File: src/rtl/sp_mem_bist_if.sv
// sp_mem_bist_if
// Request/response bus between the BIST engine and the single-port memory.
//   master (BIST side):  drives wr_rd, valid, wdata, addr; samples rdata, ready
//   slave  (memory side): samples wr_rd, valid, wdata, addr; drives rdata, ready
// A transfer completes in any cycle with valid && ready.
interface sp_mem_bist_if #(
  parameter int ADDR_WIDTH = 4,
  parameter int DATA_WIDTH = 8
);
  logic                  wr_rd;
  logic                  valid;
  logic [DATA_WIDTH-1:0] wdata;
  logic [ADDR_WIDTH-1:0] addr;
  logic [DATA_WIDTH-1:0] rdata;
  logic                  ready;

  modport master (output wr_rd, valid, wdata, addr, input rdata, ready);
  modport slave  (input wr_rd, valid, wdata, addr, output rdata, ready);
endinterface

File: src/rtl/sp_mem_bist.sv
// sp_mem_bist
// March-style built-in self-test for a single-port memory. Runs four phases
// over addresses 0..DEPTH-1: write pattern A, read-compare A, write pattern B,
// read-compare B. Pattern A(addr) = SEED ^ addr, pattern B = ~A(addr).
// Ports:
//   clk, rst   clock and synchronous active-high reset
//   start      one-cycle request to begin a test (accepted in IDLE or DONE)
//   mem        memory request bus (master modport of sp_mem_bist_if)
//   busy       test in progress
//   done       test finished, held until next accepted start or rst
//   pass       1 = no mismatches (valid while done)
//   err_cnt    saturating mismatch count (only with SP_MEM_BIST_ERR_CNT_EN)
//   fail_addr  address of the first mismatch, 0 if none
// Optional feature macro: SP_MEM_BIST_ERR_CNT_EN
module sp_mem_bist #(
  parameter int         ADDR_WIDTH = 4,
  parameter int         DATA_WIDTH = 8,
  parameter int         DEPTH      = 16,
  parameter logic [7:0] SEED       = 8'hA5
) (
  input  logic                  clk,
  input  logic                  rst,
  input  logic                  start,
  sp_mem_bist_if.master         mem,
  output logic                  busy,
  output logic                  done,
  output logic                  pass,
`ifdef SP_MEM_BIST_ERR_CNT_EN
  output logic [ADDR_WIDTH+1:0] err_cnt,
`endif
  output logic [ADDR_WIDTH-1:0] fail_addr
);

  localparam logic [2:0] ST_IDLE = 3'd0;
  localparam logic [2:0] ST_WR_A = 3'd1;
  localparam logic [2:0] ST_RD_A = 3'd2;
  localparam logic [2:0] ST_WR_B = 3'd3;
  localparam logic [2:0] ST_RD_B = 3'd4;
  localparam logic [2:0] ST_DONE = 3'd5;

  localparam logic [DATA_WIDTH-1:0] SEED_W    = DATA_WIDTH'(SEED);
  localparam logic [ADDR_WIDTH-1:0] LAST_ADDR = ADDR_WIDTH'(DEPTH - 1);

  // Test pattern for an address; inv selects pattern B.
  function automatic logic [DATA_WIDTH-1:0] pattern_f(input logic [ADDR_WIDTH-1:0] a,
                                                      input logic inv);
    logic [DATA_WIDTH-1:0] p;
    p = SEED_W ^ DATA_WIDTH'(a);
    return inv ? ~p : p;
  endfunction

  // Write data presented for a given phase/address; reads drive zero.
  function automatic logic [DATA_WIDTH-1:0] wdata_f(input logic [2:0] st,
                                                    input logic [ADDR_WIDTH-1:0] a);
    logic [DATA_WIDTH-1:0] d;
    case (st)
      ST_WR_A: d = pattern_f(a, 1'b0);
      ST_WR_B: d = pattern_f(a, 1'b1);
      default: d = {DATA_WIDTH{1'b0}};
    endcase
    return d;
  endfunction

  logic [2:0]            state_r;
  logic [ADDR_WIDTH-1:0] addr_r;
  logic                  valid_r;
  logic                  wr_rd_r;
  logic [DATA_WIDTH-1:0] wdata_r;
  logic                  busy_r;
  logic                  done_r;
  logic                  pass_r;
  logic                  fail_r;
  logic [ADDR_WIDTH-1:0] fail_addr_r;
  // Registered compare result: the final read is resolved one cycle after its
  // handshake, which is why done rises one cycle after the last transfer.
  logic                  cmp_err_r;
  logic [ADDR_WIDTH-1:0] cmp_addr_r;

  logic                  hs_s;
  logic                  last_s;
  logic                  is_rd_s;
  logic                  launch_s;
  logic [2:0]            nxt_phase_s;
  logic [2:0]            nxt_state_s;
  logic [ADDR_WIDTH-1:0] nxt_addr_s;
  logic [DATA_WIDTH-1:0] exp_s;

  // Next-request sequencing and start acceptance.
  always_comb begin
    hs_s     = valid_r & mem.ready;
    last_s   = (addr_r == LAST_ADDR);
    is_rd_s  = (state_r == ST_RD_A) || (state_r == ST_RD_B);
    exp_s    = pattern_f(addr_r, state_r == ST_RD_B);
    launch_s = start && ((state_r == ST_IDLE) || ((state_r == ST_DONE) && done_r));
    case (state_r)
      ST_WR_A: nxt_phase_s = ST_RD_A;
      ST_RD_A: nxt_phase_s = ST_WR_B;
      ST_WR_B: nxt_phase_s = ST_RD_B;
      ST_RD_B: nxt_phase_s = ST_DONE;
      default: nxt_phase_s = ST_IDLE;
    endcase
    if (last_s) begin
      nxt_state_s = nxt_phase_s;
      nxt_addr_s  = {ADDR_WIDTH{1'b0}};
    end else begin
      nxt_state_s = state_r;
      nxt_addr_s  = addr_r + ADDR_WIDTH'(1'b1);
    end
  end

  // Main FSM, request registers and result capture.
  always_ff @(posedge clk) begin
    if (rst) begin
      state_r     <= ST_IDLE;
      addr_r      <= {ADDR_WIDTH{1'b0}};
      valid_r     <= 1'b0;
      wr_rd_r     <= 1'b0;
      wdata_r     <= {DATA_WIDTH{1'b0}};
      busy_r      <= 1'b0;
      done_r      <= 1'b0;
      pass_r      <= 1'b0;
      fail_r      <= 1'b0;
      fail_addr_r <= {ADDR_WIDTH{1'b0}};
      cmp_err_r   <= 1'b0;
      cmp_addr_r  <= {ADDR_WIDTH{1'b0}};
    end else begin
      cmp_err_r <= 1'b0;
      // First mismatch wins; later ones leave fail_addr alone.
      if (cmp_err_r && !fail_r) begin
        fail_r      <= 1'b1;
        fail_addr_r <= cmp_addr_r;
      end
      if (launch_s) begin
        state_r     <= ST_WR_A;
        addr_r      <= {ADDR_WIDTH{1'b0}};
        valid_r     <= 1'b1;
        wr_rd_r     <= 1'b1;
        wdata_r     <= pattern_f({ADDR_WIDTH{1'b0}}, 1'b0);
        busy_r      <= 1'b1;
        done_r      <= 1'b0;
        pass_r      <= 1'b0;
        fail_r      <= 1'b0;
        fail_addr_r <= {ADDR_WIDTH{1'b0}};
      end else begin
        case (state_r)
          ST_WR_A, ST_RD_A, ST_WR_B, ST_RD_B: begin
            if (hs_s) begin
              cmp_err_r  <= is_rd_s && (mem.rdata != exp_s);
              cmp_addr_r <= addr_r;
              state_r    <= nxt_state_s;
              addr_r     <= nxt_addr_s;
              valid_r    <= (nxt_state_s != ST_DONE);
              wr_rd_r    <= (nxt_state_s == ST_WR_A) || (nxt_state_s == ST_WR_B);
              wdata_r    <= wdata_f(nxt_state_s, nxt_addr_s);
            end
          end
          ST_DONE: begin
            // Fold in the compare of the last read before reporting.
            if (!done_r) begin
              done_r <= 1'b1;
              busy_r <= 1'b0;
              pass_r <= !(fail_r || cmp_err_r);
            end
          end
          ST_IDLE: ;
          default: state_r <= ST_IDLE;
        endcase
      end
    end
  end

`ifdef SP_MEM_BIST_ERR_CNT_EN
  logic [ADDR_WIDTH+1:0] err_cnt_r;

  // Saturating mismatch counter, cleared on each accepted start.
  always_ff @(posedge clk) begin
    if (rst || launch_s) begin
      err_cnt_r <= {(ADDR_WIDTH+2){1'b0}};
    end else if (cmp_err_r && (err_cnt_r != {(ADDR_WIDTH+2){1'b1}})) begin
      err_cnt_r <= err_cnt_r + (ADDR_WIDTH+2)'(1'b1);
    end
  end

  assign err_cnt = err_cnt_r;
`endif

  assign mem.valid = valid_r;
  assign mem.wr_rd = wr_rd_r;
  assign mem.wdata = wdata_r;
  assign mem.addr  = addr_r;
  assign busy      = busy_r;
  assign done      = done_r;
  assign pass      = pass_r;
  assign fail_addr = fail_addr_r;

endmodule

File: src/flat_wrapper.sv
// flat-port wrapper written by rule: the top's interface ports become plain ports
module sp_mem_bist_flat 
#(
  parameter int         ADDR_WIDTH = 4,
  parameter int         DATA_WIDTH = 8,
  parameter int         DEPTH      = 16,
  parameter logic [7:0] SEED       = 8'hA5
)
  (clk, rst, start, busy, done, pass, fail_addr, mem_wr_rd, mem_valid, mem_wdata, mem_addr, mem_rdata, mem_ready);
  sp_mem_bist_if #(.ADDR_WIDTH(ADDR_WIDTH), .DATA_WIDTH(DATA_WIDTH)) mem_i ();
  input  logic clk;
  input  logic rst;
  input  logic start;
  output logic busy;
  output logic done;
  output logic pass;
  output logic [ADDR_WIDTH-1:0] fail_addr;
  output wire logic [$bits(mem_i.wr_rd)-1:0] mem_wr_rd;
  output wire logic [$bits(mem_i.valid)-1:0] mem_valid;
  output wire logic [$bits(mem_i.wdata)-1:0] mem_wdata;
  output wire logic [$bits(mem_i.addr)-1:0] mem_addr;
  input wire logic [$bits(mem_i.rdata)-1:0] mem_rdata;
  input wire logic [$bits(mem_i.ready)-1:0] mem_ready;
  assign mem_wr_rd = mem_i.wr_rd;
  assign mem_valid = mem_i.valid;
  assign mem_wdata = mem_i.wdata;
  assign mem_addr = mem_i.addr;
  assign mem_i.rdata = mem_rdata;
  assign mem_i.ready = mem_ready;
  sp_mem_bist #(.ADDR_WIDTH(ADDR_WIDTH), .DATA_WIDTH(DATA_WIDTH), .DEPTH(DEPTH), .SEED(SEED)) u_core (.clk(clk), .rst(rst), .start(start), .mem(mem_i), .busy(busy), .done(done), .pass(pass), .fail_addr(fail_addr));
endmodule
File: config.mk
export PLATFORM = ihp-sg13g2
export DESIGN_NAME = sp_mem_bist_flat
export DESIGN_NICKNAME = d
export VERILOG_FILES = /design/src/rtl/sp_mem_bist_if.sv /design/src/rtl/sp_mem_bist.sv /design/src/flat_wrapper.sv
export SDC_FILE = /design/constraint.sdc
export NUM_CORES = 1
export LEC_CHECK = 0
export ABC_AREA = 1
export BUFFER_PORTS_ARGS = -buffer_cell sg13g2_buf_2
export CORE_ASPECT_RATIO = 1.1
export CORE_MARGIN = 20
export CORE_UTILIZATION = 45
export DETAILED_ROUTE_END_ITERATION = 7
export PLACE_DENSITY = 0.74
export SETUP_SLACK_MARGIN = 0.15
export SLEW_MARGIN = 0
export SYNTH_ARGS = -nofsm -noshare
export SYNTH_HDL_FRONTEND = slang
export SYNTH_SLANG_ARGS = --single-unit
File: constraint.sdc
create_clock -name clk -period 1.5 [get_ports clk]
set_clock_uncertainty 0.15 [all_clocks]
set_input_delay 0.3 -clock clk [delete_from_list [all_inputs] [get_ports clk]]
set_output_delay 0.3 -clock clk [all_outputs]
set_load 0.05 [all_outputs]
==> impl_summary.md, run 1 <==
Status
The run finished with clean final reports.

Placement
The final weighted congestion in routability-driven placement is 0.501. The number of placed instances, taps included, is 265. The count of port buffers added during placement is 32. The HPWL after detailed placement is 4410 um. The pre-CTS worst setup slack is 140 ps.

Die
Row generation in the floorplan step produced 21 rows. 33 I/O pins were placed. In this run the standard cell core region covers 5980 um2. The die area is 14300 um2. The number of well taps is 0. The initial utilization of the core area, before any placement, comes to 47.4%. The vertical die dimension is 123 um. The die boundary width is 116 um.

Clock network
No sink is reached through more buffers than the 2 on the longest clock path. The level count of the clock H-tree is 2. Counting the buffers created by CTS gives 5. The tree built by TritonCTS fans out to 28 sinks. Clock-pin slew was measured on the worst setup and hold paths at 50 ps.

The number of hold buffers added after CTS was 0. The source-to-sink clock delay at the later pin of the worst-skew pair is 200 ps. The clock tree root buffer cell is sg13g2_buf_4. TritonCTS built the clock tree.

Yosys
By area the synthesized netlist is led by sg13g2_dfrbpq_1, sg13g2_a21oi_1, sg13g2_nand2_1, sg13g2_nor2_1, sg13g2_inv_1. In this run the mean area of a mapped cell was 14.5 um2. After synthesis, the largest area contributor takes up 48.4% of total cell area. In this run, synthesis produced a sequential element count of 28. The most common flop cell mapped by yosys is sg13g2_dfrbpq_1.

The post-synthesis sequential area ratio is 48.4%. Counting instances in the post-synthesis netlist gives the leading cell types as sg13g2_nand2_1, sg13g2_a21oi_1, sg13g2_dfrbpq_1, sg13g2_inv_1, sg13g2_nor2_1. Yosys instantiated no cell more often than sg13g2_nand2_1. The post-synthesis cell area is 2840 um2.

The top cell type by total area after synthesis is sg13g2_dfrbpq_1. For this run, the number of Yosys warnings is 1. Synthesis handed over a netlist of 196 instances. The number of library cell types mapped by synthesis is 28.

Cells and area
From synthesis to final layout, the design area changed by 27.6%. The number of fill cells in the layout is 341. Cells fill 60.5% of the core in the end.

The count of cells in the finished layout, fillers not included, comes to 283. 0 antenna diodes ended up in the layout. The fraction of final layout cells with drive strength greater than 1 is 26.5%. The area of all sequential standard cells is 1380 um2.

For this run, the post-layout net count is 297. The multi-input combinational cell area is 1260 um2.

Route
The routed length per placed instance is 19.7 um. Across all layers, the routed design uses 1450 vias. The detailed-route wire length is 5560 um. In this run the remaining antenna-violating nets after routing total 0. The length of the first detailed-routing pass in iterations is 4.

The number of design-rule violations left by the first detailed-router iteration is 70. For this run, design rule violations remaining after detail routing come to 0. The detail-routed via count per cell is 5.12.

Timing
The count of final hold-check violations came to 0. Setup violations remaining at the end of the flow were counted as 0. The time the final worst path needs with I/O delays and setup is 1310 ps. The final cycle utilization of the critical path is 87.5%.

For this run, the top clock speed supported by timing is 0.762 GHz. The final total negative setup slack is 0 ps. The worst slew margin relative to its limit is 92.1%. The total count of max-transition violations in the final report was 0. Setup repair after global routing could not meet its margin everywhere. For the pin with the worst max-slew slack, the measured transition is 198 ps. The max-fanout violation count is 0. After layout, the worst setup slack is 188 ps.

Setup path
The master of the slowest instance on the critical path is sg13g2_dfrbpq_2. In this design, the critical path's most frequently occurring cell is sg13g2_nand2_2. The largest incremental delay on the critical path is 220 ps. The critical path data required time is 1420 ps. Of all nets on the critical path, the largest fanout is 4. The cell family contributing the most delay on the critical path is simple AND/OR/NAND/NOR gates.

The sum of buffers and inverters on the critical path is 3. Traced cell by cell, the critical path runs through nor2_2 > buf_1 > o21ai_1 > nand2b_2 > nand2_2 > buf_8 > nand2_2 > inv_2 > nand2_1 > a21oi_1. The arrival time at the worst endpoint is 1230 ps. STA classifies the critical path startpoint as a flip-flop. The category of the critical setup timing path is reg2reg. The capturing element type of the critical path is a flip-flop.

Power
The post-layout total power is 1950 uW. The static leakage power is 0.163 uW. The power per cell area is 540 nW/um2. The worst-case vdd ir drop is 0.00452 V.

GRT
The first-pass GRT wire length is 8730 um. The initial antenna violation count is 0. Global routing finished with a remaining overflow of 0.

The maximum number of pins on one net before global-route repair is 9. The total global-route track usage is 5.46%. The via count of the first global-routing pass is 1415.

Run
Max-cap violations in this run came to 0.

Worst hold path
The path category of the worst min-delay check is reg2reg.
[where the power goes]
group          switching [uW]  internal (uW)
Combinational             355            188
Clock                     149            123
Sequential               28.0           1110
[placed cells by master, fill, tap and decap left out, drive strengths merged]
cell,Yosys,final
nor4,2,2
nor2,24,24
tiehi,1,28
dfrbpq,28,28
a21oi,31,31
a221oi,1,1
nand3,9,9
nor3,3,3
nand4,1,1
nand2,36,36
nand2b,2,2
nand3b,1,1
inv,28,28
xnor2,4,4
nor2b,4,4
o21ai,13,13
buf,4,64
and3,1,1
xor2,3,3
[through the flow]
step	hold slack (ps)	instance area, um2
finish	144	3620
detailed placement	134	3370
global placement	137	3370
global route	159	3620
floorplan	119	3030
CTS	147	3460
[cell type report]
cell class / count / area share, %
Clock buffer: 5 / 2.01
Inverter: 28 / 4.66
Multi-Input combinational cell: 135 / 34.9
Sequential cell: 28 / 38.0
Tie cell: 28 / 5.61
Timing Repair Buffer: 59 / 14.7
[path summary, 6_finish.rpt]
path,start,endpoint,slack (ps),cells past startpoint
min reg2reg,u_core.cmp_addr_r[3],u_core.cmp_addr_r[3],140,2
max reg2reg,u_core.state_r[1],u_core.mem.wdata[2],190,10
max,u_core.state_r[1],u_core.mem.wdata[2],190,10
min,u_core.cmp_addr_r[3],u_core.cmp_addr_r[3],140,2
[worst reg2reg max path, stage delays in order, from the launching register on]
cell	delay (ps)
sg13g2_dfrbpq_2	220
sg13g2_nor2_2	70
sg13g2_buf_1	80
sg13g2_o21ai_1	140
sg13g2_nand2b_2	90
sg13g2_nand2_2	100
sg13g2_buf_8	100
sg13g2_nand2_2	70
sg13g2_inv_2	40
sg13g2_nand2_1	60
sg13g2_a21oi_1	70
[state kept, by name, summed over array words and instances (netlist names)]
name               flops
u_core.cmp_err_r       1
u_core.done            1
u_core.fail_r          1
u_core.mem.wr_rd       1
u_core.pass            1
u_core.busy            1
u_core.cmp_addr_r      4
u_core.mem.addr        4
u_core.state_r         3
u_core.fail_addr       4
u_core.mem.valid       1
u_core.mem.wdata       6
[per-layer routing]
metal	track usage [%]	up-vias	routed length (um)
Metal5	0	-	0
Metal4	0	0	78
Metal3	8.25	22	2300
Metal2	14.4	619	3190
Metal1	-	809	-
[timing repair]
| item | 4_1_cts | 5_1_grt |
|---|---|---|
| gates resized for setup | 0 | 16 |
| setup buffers | 2 | 11 |
| gates cloned | 0 | 0 |
| endpoints found under the hold margin | 0 | 0 |
| pin swaps | 0 | 6 |
| setup endpoints to repair | 2 | 24 |
[logic make-up (layout without fill, tap and decap cells)]
kind of cell | after synthesis | after routing | share of synthesized area (%)
buf+inv | 32 | 92 | 7.74
simple gates | 83 | 83 | 24.9
other cells | 1 | 28 | 0.256
xor+xnor | 7 | 7 | 3.58
flops | 28 | 28 | 48.4
compound gates | 45 | 45 | 15.2
Note: power is estimated with default switching activity, not from simulation.
==> inputs of run 2 (changes only) <==
--- a/config.mk
+++ b/config.mk
@@ -7,13 +7,16 @@
 export LEC_CHECK = 0
 export ABC_AREA = 1
 export BUFFER_PORTS_ARGS = -buffer_cell sg13g2_buf_2
+export CAP_MARGIN = 40
 export CORE_ASPECT_RATIO = 1.1
 export CORE_MARGIN = 20
 export CORE_UTILIZATION = 45
 export DETAILED_ROUTE_END_ITERATION = 7
 export PLACE_DENSITY = 0.74
+export REMOVE_ABC_BUFFERS = 1
 export SETUP_SLACK_MARGIN = 0.15
 export SLEW_MARGIN = 0
 export SYNTH_ARGS = -nofsm -noshare
 export SYNTH_HDL_FRONTEND = slang
 export SYNTH_SLANG_ARGS = --single-unit
+export TNS_END_PERCENT = 100
==> impl_summary.md, run 2 (synthesis gave the netlist of run 1 again) <==
Route
The routed length per placed instance is 20.1 um (+2.2%). The detailed-route wire length is 5500 um (-1.1%). The final antenna-violating net count is 0 (unchanged). The total via count in the routed design is 1404 (-3.2%).

The count of unresolved DRC violations after routing is 0 (unchanged). The detail-routed via count per cell is 5.12 (about the same). The length of the first detailed-routing pass in iterations came to 4 (unchanged).

The number of design-rule violations left by the first detailed-router iteration is 85 (+21%).

GRT
The maximum number of pins on one net before global-route repair is 9 (unchanged). The initial antenna violation count is 0 (unchanged). The global routing usage on Metal3 is 8.35% (+0.098 points).

The first-pass GRT wire length is 8830 um (+1.1%). The Metal2 demand-to-capacity share in global routing is 14.4% (unchanged). The total global-route track usage is 5.49% (+0.028 points). The Metal4 demand-to-capacity share in global routing was 0% (unchanged).

The total overflow reported by the global router is 0 (unchanged). The layer flagged by global routing as most heavily used is Metal2. The via count of the first global-routing pass is 1471 (+4.0%).

Clock network
The worst-case clock buffer depth is 2 (unchanged). The number of clock buffers inserted by TritonCTS came to 5 (unchanged). The source-to-sink clock delay at the later pin of the worst-skew pair is 200 ps (about the same).

The sink count of the clock tree is 28 (unchanged). The clock tree from TritonCTS is done. The clock input transition at the sequential cells of the worst setup and hold paths was 50 ps (about the same). The hold buffer count at cts is 0 (unchanged).

Clock tree synthesis selected as its root buffer the cell sg13g2_buf_4. The level count of the clock H-tree came to 2 (unchanged).

Cells and area
The fraction of final layout cells with drive strength greater than 1 is 24.8% (-1.7 points). From synthesis to final layout, the design area changed by 24.0%. The library cell used most frequently in the layout, excluding fill and tap cells, is sg13g2_buf_2. The utilization after layout is 58.8% (-1.7 points).

The antenna diode count was 0 (unchanged). The top cell types in the final layout, fill and taps aside, are sg13g2_buf_2, sg13g2_nand2_1, sg13g2_tiehi. The flip-flop count of the largest register, all copies and words added is 6 (unchanged). The number of fill cells in the layout is 351 (+2.9%). The total number of nets in the final design is 288 (-3.0%).

Die
The number of rows created at floorplan came to 21 (unchanged). The standard cell core area is 5980 um2 (unchanged). The vertical die dimension is 123 um (unchanged).

The die boundary width was 116 um (unchanged). The die area is 14300 um2 (unchanged). The effective utilization at floorplan is 47.4% (unchanged).

The number of top-level pins came to 33 (unchanged). The number of well taps was 0 (unchanged).

Setup path
The worst setup path is captured at a flip-flop. The category of the critical setup timing path is reg2reg. The largest fanout on the critical path is 6 (+2). The type of origin of the critical path is a flip-flop. The arrival time at the worst endpoint is 1210 ps (-20 ps). The critical path data required time is 1420 ps (about the same).

Power
The sequential share of power is 59.0% (+0.8 points). The switching portion of total power is 27.4% (+0.17 points). The combinational fraction of design power is 26.4% (-1.4 points). The share of total power in the clock network is 14.6% (+0.7 points). The power per cell area came to 550 nW/um2 (+1.9%). The worst-case vdd ir drop is 0.00757 V (+67%). The cell-internal power is 1400 uW (-1.3%). The static leakage power is 0.166 uW (+1.7%). The power spent charging and discharging nets is 530 uW (-0.46%).

Timing
The count of final hold-check violations is 0 (unchanged). The worst hold-check slack was 146 ps (+1.66 ps). The number of failing setup endpoints in the final timing report is 0 (unchanged). The final cycle utilization of the critical path came to 85.7% (-1.7 points).

The final total negative setup slack was 0 ps (unchanged). The max-fanout violation count is 0 (unchanged). The slew of the pin with the lowest slew margin was 213 ps (+15.3 ps). The worst slew margin relative to its limit was 91.5% (-0.61 points). Setup repair after global routing left no endpoint under its margin. The total count of max-transition violations in the final report is 0 (unchanged). The time the final worst path needs with I/O delays and setup is 1290 ps (-26.1 ps). The peak clock frequency supported by timing is 0.778 GHz (+2.0%).

Status
The flow ran to the end, and the final reports show no timing, DRC or antenna violations.

Placement
The final weighted congestion in routability-driven placement is 0.502 (+0.12%). The count of port buffers added during placement is 32 (unchanged). The HPWL after detailed placement came to 4420 um (+0.28%).

Run
The max-capacitance violation count is 0 (unchanged).

Worst hold path
The path category of the worst min-delay check is reg2reg.
==> run 2: per-stage QoR <==
stage | power (uW) | area (um2) | worst slack, ps | std cells
after global placement | 1630 | 3370 | 170 | 262
after floorplan | 1480 | 2980 | 152 | 219
after CTS | 1920 | 3450 | 164 | 269
after detailed placement | 1640 | 3370 | 117 | 262
after global routing | 2010 | 3520 | 123 | 274
final | 1930 | 3520 | 214 | 274
==> run 2: area by class of cell <==
type / instances / area, um2 / area share, %
tie cells: 28 / 203 / 5.78
clock buffers: 5 / 72.6 / 2.06
flip-flops and latches: 28 / 1380 / 39.2
inverters: 28 / 167 / 4.75
multi-input cells: 135 / 1250 / 35.4
repair buffers: 50 / 450 / 12.8
==> run 2: worst max-delay path: stages (launching register included) <==
cell             delay [ps]
sg13g2_dfrbpq_2         220
sg13g2_inv_2             50
sg13g2_nand2_1           70
sg13g2_nor2_1            80
sg13g2_nand2b_2         120
sg13g2_buf_1             90
sg13g2_nand3_1           90
sg13g2_buf_4            100
sg13g2_nand3_1           40
sg13g2_nand2_1           70
sg13g2_a21oi_1           80
==> run 2: repair_timing <==
action,in CTS,in global routing
resized for setup,1,7
endpoints found under the setup margin,3,21
setup buffers,2,5
pin swaps,0,2
==> run 2: metal layers <==
layer   part of all wire [%]  wire, um
Metal2                    57      3130
Metal3                    42      2290
Metal4                   1.5        80
Metal5                     0         0
==> run 2: worst paths after layout <==
check	from	to	slack (ps)	depth (start not counted)
hold / removal	u_core.cmp_addr_r[3]	u_core.cmp_addr_r[3]	150	2
setup reg to reg	u_core.state_r[2]	u_core.mem.wdata[2]	210	10
hold reg to reg	u_core.cmp_addr_r[3]	u_core.cmp_addr_r[3]	150	2
setup / recovery	u_core.state_r[2]	u_core.mem.wdata[2]	210	10
==> run 2: power by group through the flow <==
stage / Clock, uW / Combinational [uW] / Sequential (uW)
finish: 282 / 511 / 1140
floorplan: 0 / 229 / 1250
global route: 311 / 554 / 1150
global placement: 0 / 481 / 1150
detailed placement: 0 / 488 / 1150
CTS: 288 / 492 / 1140
==> inputs of run 3 (changes only) <==
--- a/config.mk
+++ b/config.mk
@@ -6,13 +6,16 @@
 export NUM_CORES = 1
 export LEC_CHECK = 0
 export ABC_AREA = 1
+export ABC_CLOCK_PERIOD_IN_PS = 1500
 export BUFFER_PORTS_ARGS = -buffer_cell sg13g2_buf_2
 export CAP_MARGIN = 40
 export CORE_ASPECT_RATIO = 1.1
 export CORE_MARGIN = 20
 export CORE_UTILIZATION = 45
+export CTS_CLUSTER_SIZE = 6
 export DETAILED_ROUTE_END_ITERATION = 7
 export PLACE_DENSITY = 0.74
+export RECOVER_POWER = 25
 export REMOVE_ABC_BUFFERS = 1
 export SETUP_SLACK_MARGIN = 0.15
 export SLEW_MARGIN = 0
==> impl_summary.md, run 3 (synthesis gave the netlist of run 1 again) <==
Timing
The final total negative setup slack is 0 ps (unchanged). The peak clock frequency supported by timing was 0.775 GHz (-0.31%). The final cycle utilization of the critical path is 86.0% (+0.27 points). The slew of the pin with the lowest slew margin is 221 ps (+7.61 ps). The worst slew margin relative to its limit is 91.2% (-0.30 points).

The max-fanout violation count came to 0 (unchanged). The total count of max-transition violations in the final report is 0 (unchanged). The count of final hold-check violations was 0 (unchanged). The time the final worst path needs with I/O delays and setup was 1290 ps (+4.02 ps). The number of failing setup endpoints in the final timing report is 0 (unchanged).

Setup repair after global routing left no endpoint under its margin.

Setup path
The critical path data required time is 1420 ps (about the same). STA classifies the critical path endpoint as a flip-flop. The signal on the critical path passes through inv_2 > nand2_1 > nor2_1 > nand2b_2 > buf_1 > nand3_1 > buf_4 > nand3_1 > nand2_1 > a21oi_1.

The arrival time at the worst endpoint was 1210 ps (about the same). STA classifies the critical path startpoint as a flip-flop. The worst setup path is of the reg2reg kind. The slowest stage of the critical path belongs to the cell sg13g2_dfrbpq_2.

The largest fanout on the critical path was 6 (unchanged). The category of cells accounting for the largest share of critical-path delay is simple AND/OR/NAND/NOR gates. The sum of buffers and inverters on the critical path is 3 (unchanged). The largest incremental delay on the critical path is 220 ps (about the same).

Die
The effective utilization at floorplan came to 47.4% (unchanged). The die boundary width is 116 um (unchanged). The number of rows created at floorplan is 21 (unchanged). The number of well taps is 0 (unchanged). The number of top-level pins is 33 (unchanged). The die area is 14300 um2 (unchanged). The vertical die dimension came to 123 um (unchanged). The standard cell core area was 5980 um2 (unchanged).

GRT
The first-pass GRT wire length is 8830 um (unchanged). The total global-route track usage came to 5.49% (unchanged). The maximum number of pins on one net before global-route repair is 9 (unchanged).

The initial antenna violation count came to 0 (unchanged). The total overflow reported by the global router is 0 (unchanged). The via count of the first global-routing pass is 1471 (unchanged).

Cells and area
Leaving out fill and tap cells, the most frequent cell in the layout is sg13g2_nand2_1. The area overhead of the layout relative to synthesis is 23.2%. The antenna diode count was 0 (unchanged). The flip-flop count of the largest register, all copies and words added is 6 (unchanged). The cell area after layout is 3490 um2 (-0.62%). The number of fill cells in the layout is 359 (+2.3%). The utilization after layout is 58.4% (-0.36 points).

The count of placed standard cells in the final layout, fillers left out was 274 (unchanged). Leaving out fill and tap cells, the most frequent cells in the layout are sg13g2_nand2_1, sg13g2_tiehi, sg13g2_a21oi_1. The fraction of final layout cells with drive strength greater than 1 is 20.4% (-4.4 points). The total number of nets in the final design is 288 (unchanged).

Run
The max-capacitance violation count came to 0 (unchanged).

Placement
The HPWL after detailed placement is 4420 um (unchanged). The final weighted congestion in routability-driven placement is 0.502 (unchanged). The number of placed instances with taps included is 262 (unchanged).

The standard cell area after detailed placement was 3370 um2 (unchanged). The count of port buffers added during placement is 32 (unchanged).

Clock network
The clock input transition at the sequential cells of the worst setup and hold paths is 50 ps (about the same). The clock tree root buffer cell is sg13g2_buf_4. The sink count of the clock tree came to 28 (unchanged). The worst-case clock buffer depth was 2 (unchanged).

The source-to-sink clock delay at the later pin of the worst-skew pair is 200 ps (about the same). The level count of the clock H-tree is 2 (unchanged). The number of clock buffers inserted by TritonCTS came to 5 (unchanged).

TritonCTS built the clock tree. The hold buffer count at cts is 0 (unchanged).

Route
The detail-routed via count per cell was 5.12 (unchanged). The final antenna-violating net count is 0 (unchanged). The length of the first detailed-routing pass in iterations came to 4 (unchanged). The total via count in the routed design is 1404 (unchanged). The detailed-route wire length is 5480 um (-0.40%). The routed length per placed instance is 20.0 um (-0.40%). The count of unresolved DRC violations after routing is 0 (unchanged). The number of design-rule violations left by the first detailed-router iteration is 86 (+1.2%).

Power
The static leakage power is 0.165 uW (-0.38%). The worst-case vdd ir drop is 0.00757 V (about the same). The power per cell area came to 550 nW/um2 (+0.13%).

Status
The flow ran to the end, and the final reports show no timing, DRC or antenna violations.

Worst hold path
The path category of the worst min-delay check is reg2reg.
run 3: path summary, 6_finish.rpt:
kind / start / slack, ps / cells after the start / to
max: u_core.state_r[2] / 210 / 10 / u_core.mem.wdata[2]
min: u_core.cmp_addr_r[3] / 150 / 2 / u_core.cmp_addr_r[3]
max reg2reg: u_core.state_r[2] / 210 / 10 / u_core.mem.wdata[2]
min reg2reg: u_core.cmp_addr_r[3] / 150 / 2 / u_core.cmp_addr_r[3]
run 3: through the flow:
stage               power [uW]  hold slack [ps]  setup slack (ps)
global route              2000              160               123
CTS                       1920              153               164
finish                    1920              146               210
floorplan                 1480              119               152
global placement          1630              132               170
detailed placement        1640              139               117
run 3: what timing repair did:
action                                  4_1_cts  5_1_grt
setup buffers                                 2        5
endpoints found under the setup margin        3       21
gates resized for setup                       1        7
pin swaps                                     0        2
run 3: final cells by class:
type | instances | area [um2] | area share, %
sequential | 28 | 1380 | 39.4
multi-input combinational | 135 | 1250 | 35.7
timing repair buffer | 50 | 428 | 12.3
tie | 28 | 203 | 5.82
inverter | 28 | 167 | 4.78
clock buffer | 5 | 72.6 | 2.08
run 3: power breakdown:
group,switching (uW),internal [uW]
Sequential,29.8,1110
Clock,158,124
Combinational,341,161
run 3: routing by layer:
metal / routed length (um) / vias to the layer above / part of all wire (%) / track usage (%)
Metal3: 2280 / 18 / 42 / 8.35
Metal1: - / 785 / - / -
Metal5: 0 / - / 0 / 0
Metal2: 3110 / 601 / 57 / 14.4
Metal4: 93 / 0 / 1.7 / 0
run 3: worst reg2reg max path, delay by kind of cell, from the launching register on:
| family | cells | stage delay [ps] |
|---|---|---|
| compound gates | 1 | 80 |
| buf+inv | 3 | 240 |
| flops | 1 | 220 |
| simple gates | 6 | 470 |
